==> src/rtl/sram_port_arbiter.sv <==
// Two-port round-robin front end for the 32x33 OpenRAM macro; optional parity via SRAM_PARITY_EN.
// Latency: grant combinational, command registered, read data visible at grant cycle + 2 + READ_LAT.
// Backpressure: none; one grant per cycle, requesters hold req until their gnt.
module sram_port_arbiter #(
    parameter int ADDR_W   = 5,
    parameter int DATA_W   = 32,
    parameter int READ_LAT = 1
) (
    input  logic              clk,
    input  logic              reset,
    input  logic              r0_req,
    input  logic              r0_we,
    input  logic [ADDR_W-1:0] r0_addr,
    input  logic [DATA_W-1:0] r0_wdata,
    output logic              r0_gnt,
    output logic              r0_rvalid,
    output logic [DATA_W-1:0] r0_rdata,
    input  logic              r1_req,
    input  logic              r1_we,
    input  logic [ADDR_W-1:0] r1_addr,
    input  logic [DATA_W-1:0] r1_wdata,
    output logic              r1_gnt,
    output logic              r1_rvalid,
    output logic [DATA_W-1:0] r1_rdata,
    output logic              sram_csb_n,
    output logic              sram_we_n,
    output logic [ADDR_W-1:0] sram_addr,
    output logic [DATA_W:0]   sram_din,
    input  logic [DATA_W:0]   sram_dout,
    output logic              parity_err
);

    logic              last;
    logic              any_gnt;
    logic              sel;
    logic              sel_we;
    logic [ADDR_W-1:0] sel_addr;
    logic [DATA_W-1:0] sel_wdata;
    logic              spare_bit;
    logic [READ_LAT:0] tag_vld;
    logic [READ_LAT:0] tag_port;

    // Contention goes to the port that did not win last; last resets to 1 so port 0 wins first.
    always_comb begin
        r0_gnt    = r0_req && (!r1_req || last);
        r1_gnt    = r1_req && (!r0_req || !last);
        any_gnt   = r0_gnt || r1_gnt;
        sel       = r1_gnt;
        sel_we    = sel ? r1_we    : r0_we;
        sel_addr  = sel ? r1_addr  : r0_addr;
        sel_wdata = sel ? r1_wdata : r0_wdata;
    end

`ifdef SRAM_PARITY_EN
    assign spare_bit = ^sel_wdata;
`else
    assign spare_bit = 1'b0;
`endif

    always_ff @(posedge clk or posedge reset) begin
        if (reset) begin
            last       <= 1'b1;
            sram_csb_n <= 1'b1;
            sram_we_n  <= 1'b1;
            sram_addr  <= '0;
            sram_din   <= '0;
        end else if (any_gnt) begin
            last       <= sel;
            sram_csb_n <= 1'b0;
            sram_we_n  <= ~sel_we;
            sram_addr  <= sel_addr;
            sram_din   <= {spare_bit, sel_wdata};
        end else begin
            sram_csb_n <= 1'b1;
            sram_we_n  <= 1'b1;
        end
    end

    // Stage READ_LAT lines up with the edge on which the macro's dout is valid.
    always_ff @(posedge clk or posedge reset) begin
        if (reset) begin
            tag_vld  <= '0;
            tag_port <= '0;
        end else begin
            tag_vld  <= {tag_vld[READ_LAT-1:0],  any_gnt && !sel_we};
            tag_port <= {tag_port[READ_LAT-1:0], sel};
        end
    end

    always_ff @(posedge clk or posedge reset) begin
        if (reset) begin
            r0_rvalid <= 1'b0;
            r1_rvalid <= 1'b0;
            r0_rdata  <= '0;
            r1_rdata  <= '0;
        end else begin
            r0_rvalid <= tag_vld[READ_LAT] && !tag_port[READ_LAT];
            r1_rvalid <= tag_vld[READ_LAT] &&  tag_port[READ_LAT];
            if (tag_vld[READ_LAT] && !tag_port[READ_LAT])
                r0_rdata <= sram_dout[DATA_W-1:0];
            if (tag_vld[READ_LAT] && tag_port[READ_LAT])
                r1_rdata <= sram_dout[DATA_W-1:0];
        end
    end

`ifdef SRAM_PARITY_EN
    always_ff @(posedge clk or posedge reset) begin
        if (reset)
            parity_err <= 1'b0;
        else if (tag_vld[READ_LAT] && (^sram_dout))
            parity_err <= 1'b1;
    end
`else
    logic spare_unused;
    assign spare_unused = sram_dout[DATA_W];
    assign parity_err   = 1'b0;
`endif

endmodule

==> config.mk <==
export PLATFORM = ihp-sg13g2
export DESIGN_NAME = sram_port_arbiter
export DESIGN_NICKNAME = d
export VERILOG_FILES = /design/src/rtl/sram_port_arbiter.sv
export SDC_FILE = /design/constraint.sdc
export NUM_CORES = 1
export LEC_CHECK = 0
export BUFFER_PORTS_ARGS = -buffer_cell sg13g2_buf_4
export CELL_PAD_IN_SITES_DETAIL_PLACEMENT = 0
export CELL_PAD_IN_SITES_GLOBAL_PLACEMENT = 1
export CORE_AREA = 25 25 184 187
export DETAILED_ROUTE_END_ITERATION = 10
export DIE_AREA = 0 0 209 212
export PLACE_DENSITY = 0.76
export SYNTH_ARGS = -nofsm -noshare
export SYNTH_HDL_FRONTEND = slang
export SYNTH_SLANG_ARGS = --single-unit
export TNS_END_PERCENT = 50
==> constraint.sdc <==
create_clock -name clk -period 2.61 [get_ports clk]
set_clock_uncertainty 0.1 [all_clocks]
set_input_delay 0.6525 -clock clk [delete_from_list [all_inputs] [get_ports clk]]
set_output_delay 0.6525 -clock clk [all_outputs]
set_load 0.05 [all_outputs]
==> results of run 1 <==
final timing paths:
kind | startpoint | to | slack [ns]
hold / removal | tag_port[0] | tag_port[1] | 0.09
hold reg to reg | tag_port[0] | tag_port[1] | 0.09
setup / recovery | r0_req | r1_gnt | 0.52
max in group asynchronous | reset | r1_rdata[27] | 1.22
setup reg to reg | last | sram_din[11] | 1.15
min in group asynchronous | reset | sram_din[17] | 0.54
critical path: stages:
cell and delay [ns]:
buf_4 0.07, inv_2 0.06, buf_1 0.16, o21ai_1 0.19
inv_1 0.07, buf_4 0.12
stage by stage:
| step | util (%) | power, mW | hold WS, ns | cells |
|---|---|---|---|---|
| after floorplan | - | 3.68 | 0.0836 | 412 |
| after global placement | 47.6 | 4.33 | 0.0840 | 655 |
| after detailed placement | 47.6 | 4.35 | 0.0865 | 655 |
| after CTS | 50.7 | 5.76 | 0.0948 | 674 |
| after global routing | 50.7 | 5.90 | 0.0997 | 674 |
| final | 50.7 | 5.70 | 0.0928 | 674 |
flip-flops by register name, summed over array words and instances (netlist names):
signal / cells
r0_rdata: 32
r1_rdata: 32
sram_din: 32
sram_addr: 5
tag_port: 2
tag_vld: 2
last: 1
r0_rvalid: 1
r1_rvalid: 1
sram_csb_n: 1
sram_we_n: 1
placed cells by master (no fill, tap or decap):
master / synthesis / layout
nand2_2: 1 / 1
nand3b_1: 1 / 1
inv_2: 1 / 2
nor2_2: 1 / 1
nor2_1: 37 / 37
nand3_1: 1 / 1
and2_1: 1 / 1
a221oi_1: 37 / 37
buf_8: 4 / 1
a21oi_1: 38 / 38
or2_1: 1 / 1
nand2_1: 1 / 1
buf_1: 12 / 51
buf_4: 1 / 218
mux2_1: 64 / 64
inv_1: 45 / 46
nand2b_1: 1 / 1
tielo: 1 / 2
o21ai_1: 3 / 3
dfrbpq_1: 110 / 110
nor2b_1: 37 / 37
buf_16: 0 / 16
buf_2: 13 / 4
metal layers:
layer,vias up,GRT usage (%),routed length [um]
Metal1,2021,-,-
Metal2,1822,16.6,11400
Metal3,65,12.3,11500
Metal4,2,0,301
Metal5,-,0,2
layout make-up:
cell class                 count  area, um^2
clock buffer                  17         749
clock inverter                 2        10.9
fill                        1374       12400
inverter                      46         254
multi-input combinational    224        2750
sequential                   110        5390
tie                            2        14.5
timing repair buffer         273        3570
power by group through the flow:
stage	clock, mW	sequential, mW	combinational [mW]
5_1_grt	1.48	2.85	1.57
2_1_floorplan	0	3.36	0.325
3_3_place_gp	0	2.83	1.50
6_report	1.39	2.82	1.50
4_1_cts	1.42	2.82	1.51
3_5_place_dp	0	2.84	1.51
cell families (layout without fill, tap and decap cells):
kind of cell,Yosys count,count (layout)
simple gates,82,82
buf+inv,76,338
mux,64,64
flops,110,110
compound gates,78,78
other cells,1,2
==> summary.md, run 1 <==
| Metric | Value |
|---|---|
| Final #Nets | `787` |
| Overall routing resource usage | `7.11%` |
| Switching Power | `1.47 mW` |
| Diodes inserted | `0` |
| IO Pins | `222` |
| Cell taking the most area after synthesis | `dfrbpq_1` |
| CTS tree | `built` |
| Max-fanout violation count | `1` |
| Predominant post-synthesis flop cell | `dfrbpq_1` |
| Initial core utilization | `between 30% and 40%` |
| DR DRC count | `0` |
| Hold crit path type | `reg -> reg` |
| Largest net degree at the start of global routing | `17` |
| Synth top area share | `between 60% and 70%` |
| Pre-CTS setup slack | `0.504 ns` |
| CORE AREA | `25100 um^2` |
| Cts bufs inserted | `17` |
| Crit path max fanout | `8` |
| WL/cell | `34.5 um` |
| Flop pwr share | `49.4%` |
| Final instance area | `12700 um^2` |
| Clock power share | `24.3%` |
| Post-CTS Resized | `0` |
| Type of origin of the critical path | `input pin` |
| Pleak | `892 nW` |
| Synth top cells by count | `dfrbpq_1 (110), mux2_1 (64), inv_1 (45), a21oi_1 (38)` |
| Max_cap viols | `0` |
| Grt ovf | `0` |
| Worst reg-to-reg path cell count | `7` |
| Min Tclk post-route | `between 2 and 2.5 ns` |
| H-tree depth | `4` |
| Power density cells | `448 nW/um^2` |
| Clock Latency Late Sink | `0.29 ns` |
| Worst Path Required | `1.86 ns` |
| Setup TNS | `0 ns` |
| FF+latch count, synth | `110` |
| Placer congestion estimate | `~0.59` |
| Worst Tran Pin Value | `around 0.25 ns` |
| Cell count of the worst hold path | `0` |
| Rel. slew slack | `90.0%` |
| Post-synthesis compound-gate area fraction | `between 10% and 20%` |
| TAP cells | `0` |
| Dominant cell by count in the synthesized netlist | `dfrbpq_1` |
| Final setup viols | `0` |
| Proportion of synthesized area in mux cells | `13.3%` |
| Fmax achieved | `477 MHz` |
| CTS Hold Buffers Added | `0` |
| FP Rows | `42` |
| Max-slew violation count | `0` |
| Area of the mapped netlist | `8710 um^2` |
| Setup Fix Bufs, Post-CTS | `0` |
| Xor/xnor share of the synthesized area | `0%` |
| Worst setup EP type | `output pin` |
| Sw frac | `25.8%` |
| Synth Area per Inst | `21.2 um^2` |
| Setup ws final | `0.515 ns` |
| Crit path DAT | `about 1.3 ns` |
| Largest family of logic cells by synthesized area | `multiplexers` |
| Initial antenna violation count | `0` |
| Sequential cell area fraction in the yosys report | `61.8%` |
| Root Driver | `buf_8` |
| Remaining antenna violation count | `0` |
| Via Count | `3910` |
| Dpl hpwl | `between 15 and 20 mm` |
| Gate power share | `26.2%` |
| Maximum VDD drop | `between 3 and 4 mV` |
| Vias in the first global route | `between 4k and 5k` |
| Initial DRC Count | `259` |
| RSZ-0062 raised after global routing | `no` |
| Die Ht | `roughly 210 um` |
| Via-to-Cell Ratio | `5.80` |
| Detailed Route WL | `approximately 23 mm` |
| Fin. Hold Viols | `0` |
| Simple-Gate Fraction of Synth Area | `7.83%` |
| Die Area | `44300 um^2` |
| Die Wd | `209 um` |
| Layout Area Growth over Synthesis | `46.2%` |
| Post-synthesis cell type count | `22` |
| Status | `finished, violations left` |
| PortBufs | `218` |
| Failing checks | `fanout limit` |
| Layout cell share with drive strength beyond 1 | `36.1%` |
| Post-synthesis cell count | `411` |
| Initial DRT Pass Iterations | `4` |
| CTS clock-pin slew for the worst setup and hold paths | `0.03 ns` |
| Global-route wire length before repair | `34.5 mm` |
| Area after DPL | `12000 um^2` |
| Crit path kind | `in -> out` |
| Clk sinks | `110` |
| Area contributors post-synth | `dfrbpq_1 (62%), mux2_1 (13%), a221oi_1 (6.2%), a21oi_1 (4.0%), nor2b_1 (3.9%)` |
| Max Root-Sink Buffers | `2` |
| Int Power | `4.23 mW` |
| Synth warn | `1` |
| Final period util | `80.3%` |
No activity file was read; power rests on OpenSTA's default activity.
==> run 2: changes to the inputs <==
Settings changed: CORE_AREA 25 25 184 187 to 25 25 176 179, DIE_AREA 0 0 209 212 to 0 0 201 204, PLACE_DENSITY 0.76 to 0.8.
Clock period 2.61 ns to 1.95 ns, I/O delays scaled along.
==> summary.md, run 2 (synthesis results as in run 1) <==
| Metric | Value |
|---|---|
| Final #Nets | `791` |
| CTS tree | `built` |
| Most common cell after layout, fill and taps aside | `buf_4` |
| Detailed Route WL | `~23 mm` |
| WL/cell | `roughly 33 um` |
| Slowest cell delay on critical path | `0.17 ns` |
| Placer congestion estimate | `0.594` |
| Fin. Hold Viols | `0` |
| Fin util | `a little under three fifths` |
| Initial DRT Pass Iterations | `4` |
| Crit path max fanout | `7` |
| Grt ovf | `0` |
| Clk sinks | `110` |
| Dpl cells | `659` |
| Setup Fix Bufs, Post-CTS | `0` |
| CP Cell Sequence | `buf_4 -> inv_2 -> o21ai_1 -> inv_1 -> buf_4` |
| Overall routing resource usage | `between 7 and 8%` |
| Fillers | `approximately 1.2k` |
| Crit-path most repeated cell | `buf_4` |
| Layout Area Growth over Synthesis | `46.5%` |
| Setup TNS | `0 ns` |
| Root Driver | `buf_8` |
| Max_cap viols | `0` |
| H-tree depth | `4` |
| Final non-filler cell total | `678` |
| Worst setup EP type | `output pin` |
| Power density cells | `approximately 600 nW/um^2` |
| TAP cells | `0` |
| Max Root-Sink Buffers | `2` |
| Cts bufs inserted | `17` |
| Rel. slew slack | `88.1%` |
| Post-CTS Resized | `0` |
| Failing checks | `fanout limit` |
| Initial antenna violation count | `0` |
| Hold crit path type | `reg -> reg` |
| Final instance area | `12800 um^2` |
| Total power | `7.62 mW` |
| Remaining antenna violation count | `0` |
| Diodes inserted | `0` |
| RSZ-0062 raised after global routing | `no` |
| FP Rows | `40` |
| WP buf/inv | `4` |
| CORE AREA | `roughly 23000 um^2` |
| DR DRC count | `0` |
| Area after DPL | `12000 um^2` |
| Status | `finished, violations left` |
| Setup ws final | `between 0.3 and 0.4 ns` |
| Pre-CTS setup slack | `around 0.34 ns` |
| Final setup viols | `0` |
| Vias in the first global route | `4397` |
| Final period util | `between 80% and 90%` |
| Dpl hpwl | `19.1 mm` |
| Fmax achieved | `627 MHz` |
| IO Pins | `222` |
| Maximum VDD drop | `7.78 mV` |
| CP max stage cell | `o21ai_1` |
| Die Area | `41000 um^2` |
| Fin Hold WS | `0.0932 ns` |
| Via-to-Cell Ratio | `5.68` |
| Pleak | `735 nW` |
| Die Wd | `around 200 um` |
| CTS Hold Buffers Added | `0` |
| Worst Tran Pin Value | `approximately 0.3 ns` |
| Type of origin of the critical path | `input pin` |
| PortBufs | `218` |
| Crit path DAT | `1.01 ns` |
| Crit path kind | `in -> out` |
| CTS clock-pin slew for the worst setup and hold paths | `0.03 ns` |
| Commonest non-fill, non-tap cells in the layout | `buf_4 (218), dfrbpq_1 (110), mux2_1 (64)` |
| Worst Path Required | `1.36 ns` |
| Min Tclk post-route | `1.60 ns` |
| Regs by FF count | `r0_rdata: 32 flops, r1_rdata: 32 flops, sram_din: 32 flops` |
| Clock Latency Late Sink | `approximately 0.29 ns` |
| Initial core utilization | `a little under two fifths` |
| Max-slew violation count | `0` |
| Global-route wire length before repair | `33.9 mm` |
| Die Ht | `between 200 and 250 um` |
| Max-fanout violation count | `1` |
| Largest net degree at the start of global routing | `17` |
| Via Count | `3851` |
| Initial DRC Count | `~160` |
| Layout cell share with drive strength beyond 1 | `between 30% and 40%` |
| Largest delay share family, worst path | `buffers and inverters` |
[run 2: cell count changes in the layout (fill, tap and decap cells not counted)]
| cell | change |
|---|---|
| buf_2 | -2 |
| buf_1 | +6 |
[run 2: cell type report]
class / count / area (um^2) / area share [%]
clock buffers: 17 / 749 / 5.87
flip-flops and latches: 110 / 5390 / 42.2
clock inverters: 2 / 10.9 / 0.0853
inverters: 46 / 254 / 1.99
multi-input cells: 224 / 2750 / 21.6
tie cells: 2 / 14.5 / 0.114
repair buffers: 277 / 3600 / 28.2
[run 2: metal layers]
metal	routed length [um]	GRT usage [%]	share of wire, %
Metal3	10800	12.6	48
Metal2	11600	17.5	51
Metal4	187	0.0213	0.83
Metal5	0	0	0
[run 2: worst paths after layout]
| check | cells after the start | endpoint | slack [ns] | startpoint |
|---|---|---|---|---|
| worst max-delay path | 5 | r1_gnt | 0.35 | r0_req |
| worst min-delay path | 0 | tag_port[1] | 0.09 | tag_port[0] |
| worst max register to register | 5 | sram_addr[1] | 0.75 | last |
| worst min register to register | 0 | tag_port[1] | 0.09 | tag_port[0] |
| max in group asynchronous | 4 | sram_din[11] | 0.86 | reset |
| min in group asynchronous | 2 | r1_rdata[10] | 0.33 | reset |
[run 2: power by group]
| group | internal [mW] | total, mW | switching (mW) |
|---|---|---|---|
| registers | 3.60 | 3.77 | 0.171 |
| logic | 0.830 | 2.00 | 1.17 |
| clock network | 1.23 | 1.85 | 0.623 |
==> run 3: changes to the inputs <==
Settings changed: CORE_AREA 25 25 176 179 to 25 25 184 187, DIE_AREA 0 0 201 204 to 0 0 209 212, PLACE_DENSITY 0.8 to 0.76.
Clock period 1.95 ns to 1.3 ns, I/O delays scaled along.
==> summary.md, run 3 (synthesis results as in run 1) <==
| Metric | Value |
|---|---|
| RSZ-0062 raised after global routing | `no` |
| H-tree depth | `4` |
| Status | `finished, violations left` |
| Via-to-Cell Ratio | `5.69` |
| Pleak | `882 nW` |
| Worst Tran Pin Value | `between 0.2 and 0.25 ns` |
| Worst Path Required | `about 0.88 ns` |
| Max-slew violation count | `0` |
| Initial DRT Pass Iterations | `4` |
| Largest net degree at the start of global routing | `17` |
| Via Count | `3950` |
| CTS Hold Buffers Added | `0` |
| CORE AREA | `between 20000 and 30000 um^2` |
| Crit path kind | `reg -> out` |
| Cts bufs inserted | `17` |
| Crit path max fanout | `4` |
| Failing checks | `fanout limit` |
| Max-fanout violation count | `1` |
| Maximum VDD drop | `a little over 7 mV` |
| Max Root-Sink Buffers | `2` |
| Rel. slew slack | `90.7%` |
| Fin. Hold Viols | `0` |
| CTS clock-pin slew for the worst setup and hold paths | `about 0.03 ns` |
| Regs by FF count | `r0_rdata: 32 flops, r1_rdata: 32 flops, sram_din: 32 flops` |
| Initial core utilization | `around 35%` |
| Worst setup EP type | `output pin` |
| Global-route wire length before repair | `35.0 mm` |
| Initial antenna violation count | `0` |
| Most common cell after layout, fill and taps aside | `buf_4` |
| Crit path DAT | `0.81 ns` |
| Vias in the first global route | `4463` |
| WL/cell | `33.4 um` |
| Final #Nets | `around 810` |
| Final period util | `a little over nine tenths` |
| CTS tree | `built` |
| Clk sinks | `between 100 and 150` |
| IO Pins | `222` |
| Min Tclk post-route | `1.23 ns` |
| Dpl hpwl | `19.8 mm` |
| Initial DRC Count | `196` |
| Type of origin of the critical path | `flip-flop` |
| Grt ovf | `0` |
| FP Rows | `42` |
| Setup TNS | `0 ns` |
| DR DRC count | `0` |
| Fmax achieved | `about 810 MHz` |
| Layout cell share with drive strength beyond 1 | `roughly 37%` |
| Commonest non-fill, non-tap cells in the layout | `buf_4 (218), dfrbpq_1 (109), mux2_1 (64)` |
| Diodes inserted | `0` |
| Final setup viols | `0` |
| Hold crit path type | `in -> reg` |
| Setup ws final | `0.0694 ns` |
| Max_cap viols | `0` |
| Placer congestion estimate | `0.599` |
| Die Wd | `209 um` |
| Power density cells | `883 nW/um^2` |
| Die Area | `between 40000 and 50000 um^2` |
| Pre-CTS setup slack | `0.0360 ns` |
| Root Driver | `buf_8` |
| PortBufs | `218` |
| TAP cells | `0` |
| Die Ht | `212 um` |
| Layout Area Growth over Synthesis | `49.4%` |
| Overall routing resource usage | `7.06%` |
| Remaining antenna violation count | `0` |
| Detailed Route WL | `23.2 mm` |
| Clock Latency Late Sink | `0.30 ns` |
==> run 3: final timing paths <==
path                                 start      endpoint  slack (ns)  cells after the start
worst max-delay path                  last        r0_gnt        0.07                      3
worst min-delay path                 r1_we    tag_vld[0]        0.08                      2
worst max register to register        last   sram_din[8]        0.18                      6
worst min register to register  tag_vld[0]    tag_vld[1]        0.09                      0
max in group asynchronous            reset   sram_din[3]        0.57                      4
min in group asynchronous            reset  r1_rdata[14]        0.25                      3
==> run 3: metal layers <==
layer   share of wire, %  vias up  global-route usage (%)  wire (um)
Metal1                 -     2071                       -          -
Metal2                50     1834                    16.0      11600
Metal3                49       43                    12.6      11400
Metal4              0.71        2                       0        165
Metal5              0.28        -                       0         64
==> run 3: what timing repair did <==
| item | CTS | global route |
|---|---|---|
| setup buffers | 1 | 2 |
| pin swaps | 1 | 2 |
| resized for setup | 1 | 3 |
| endpoints found under the setup margin | 1 | 2 |
| hold endpoints to repair | 0 | 0 |
==> run 3: final cells by class <==
type                    instances  area, um^2
inverters                      46         259
clock inverters                 2        10.9
clock buffers                  17         749
multi-input cells             224        2750
tie cells                       2        14.5
fillers                      1366       12100
repair buffers                293        3840
flip-flops and latches        110        5390
==> run 3: power by group <==
part           internal, mW  switching [mW]
sequential             5.41           0.258
clock                  1.85           0.937
combinational          1.28            1.76
==> run 3: worst max-delay path, cell delays in order, from the launching register on <==
cell,delay (ns)
dfrbpq_2,0.19
and2_1,0.09
nor2_2,0.10
buf_8,0.12
==> run 3: per-stage QoR <==
step	utilization, %	cells	power (mW)	hold slack [ns]	instance area, um^2
2_1_floorplan	-	412	7.39	0.0836	8730
3_3_place_gp	48.6	672	8.72	0.0839	12200
3_5_place_dp	48.6	672	8.76	0.0842	12200
4_1_cts	51.7	692	11.6	0.0706	13000
5_1_grt	51.8	694	11.9	0.0360	13000
6_report	51.8	694	11.5	0.0842	13000
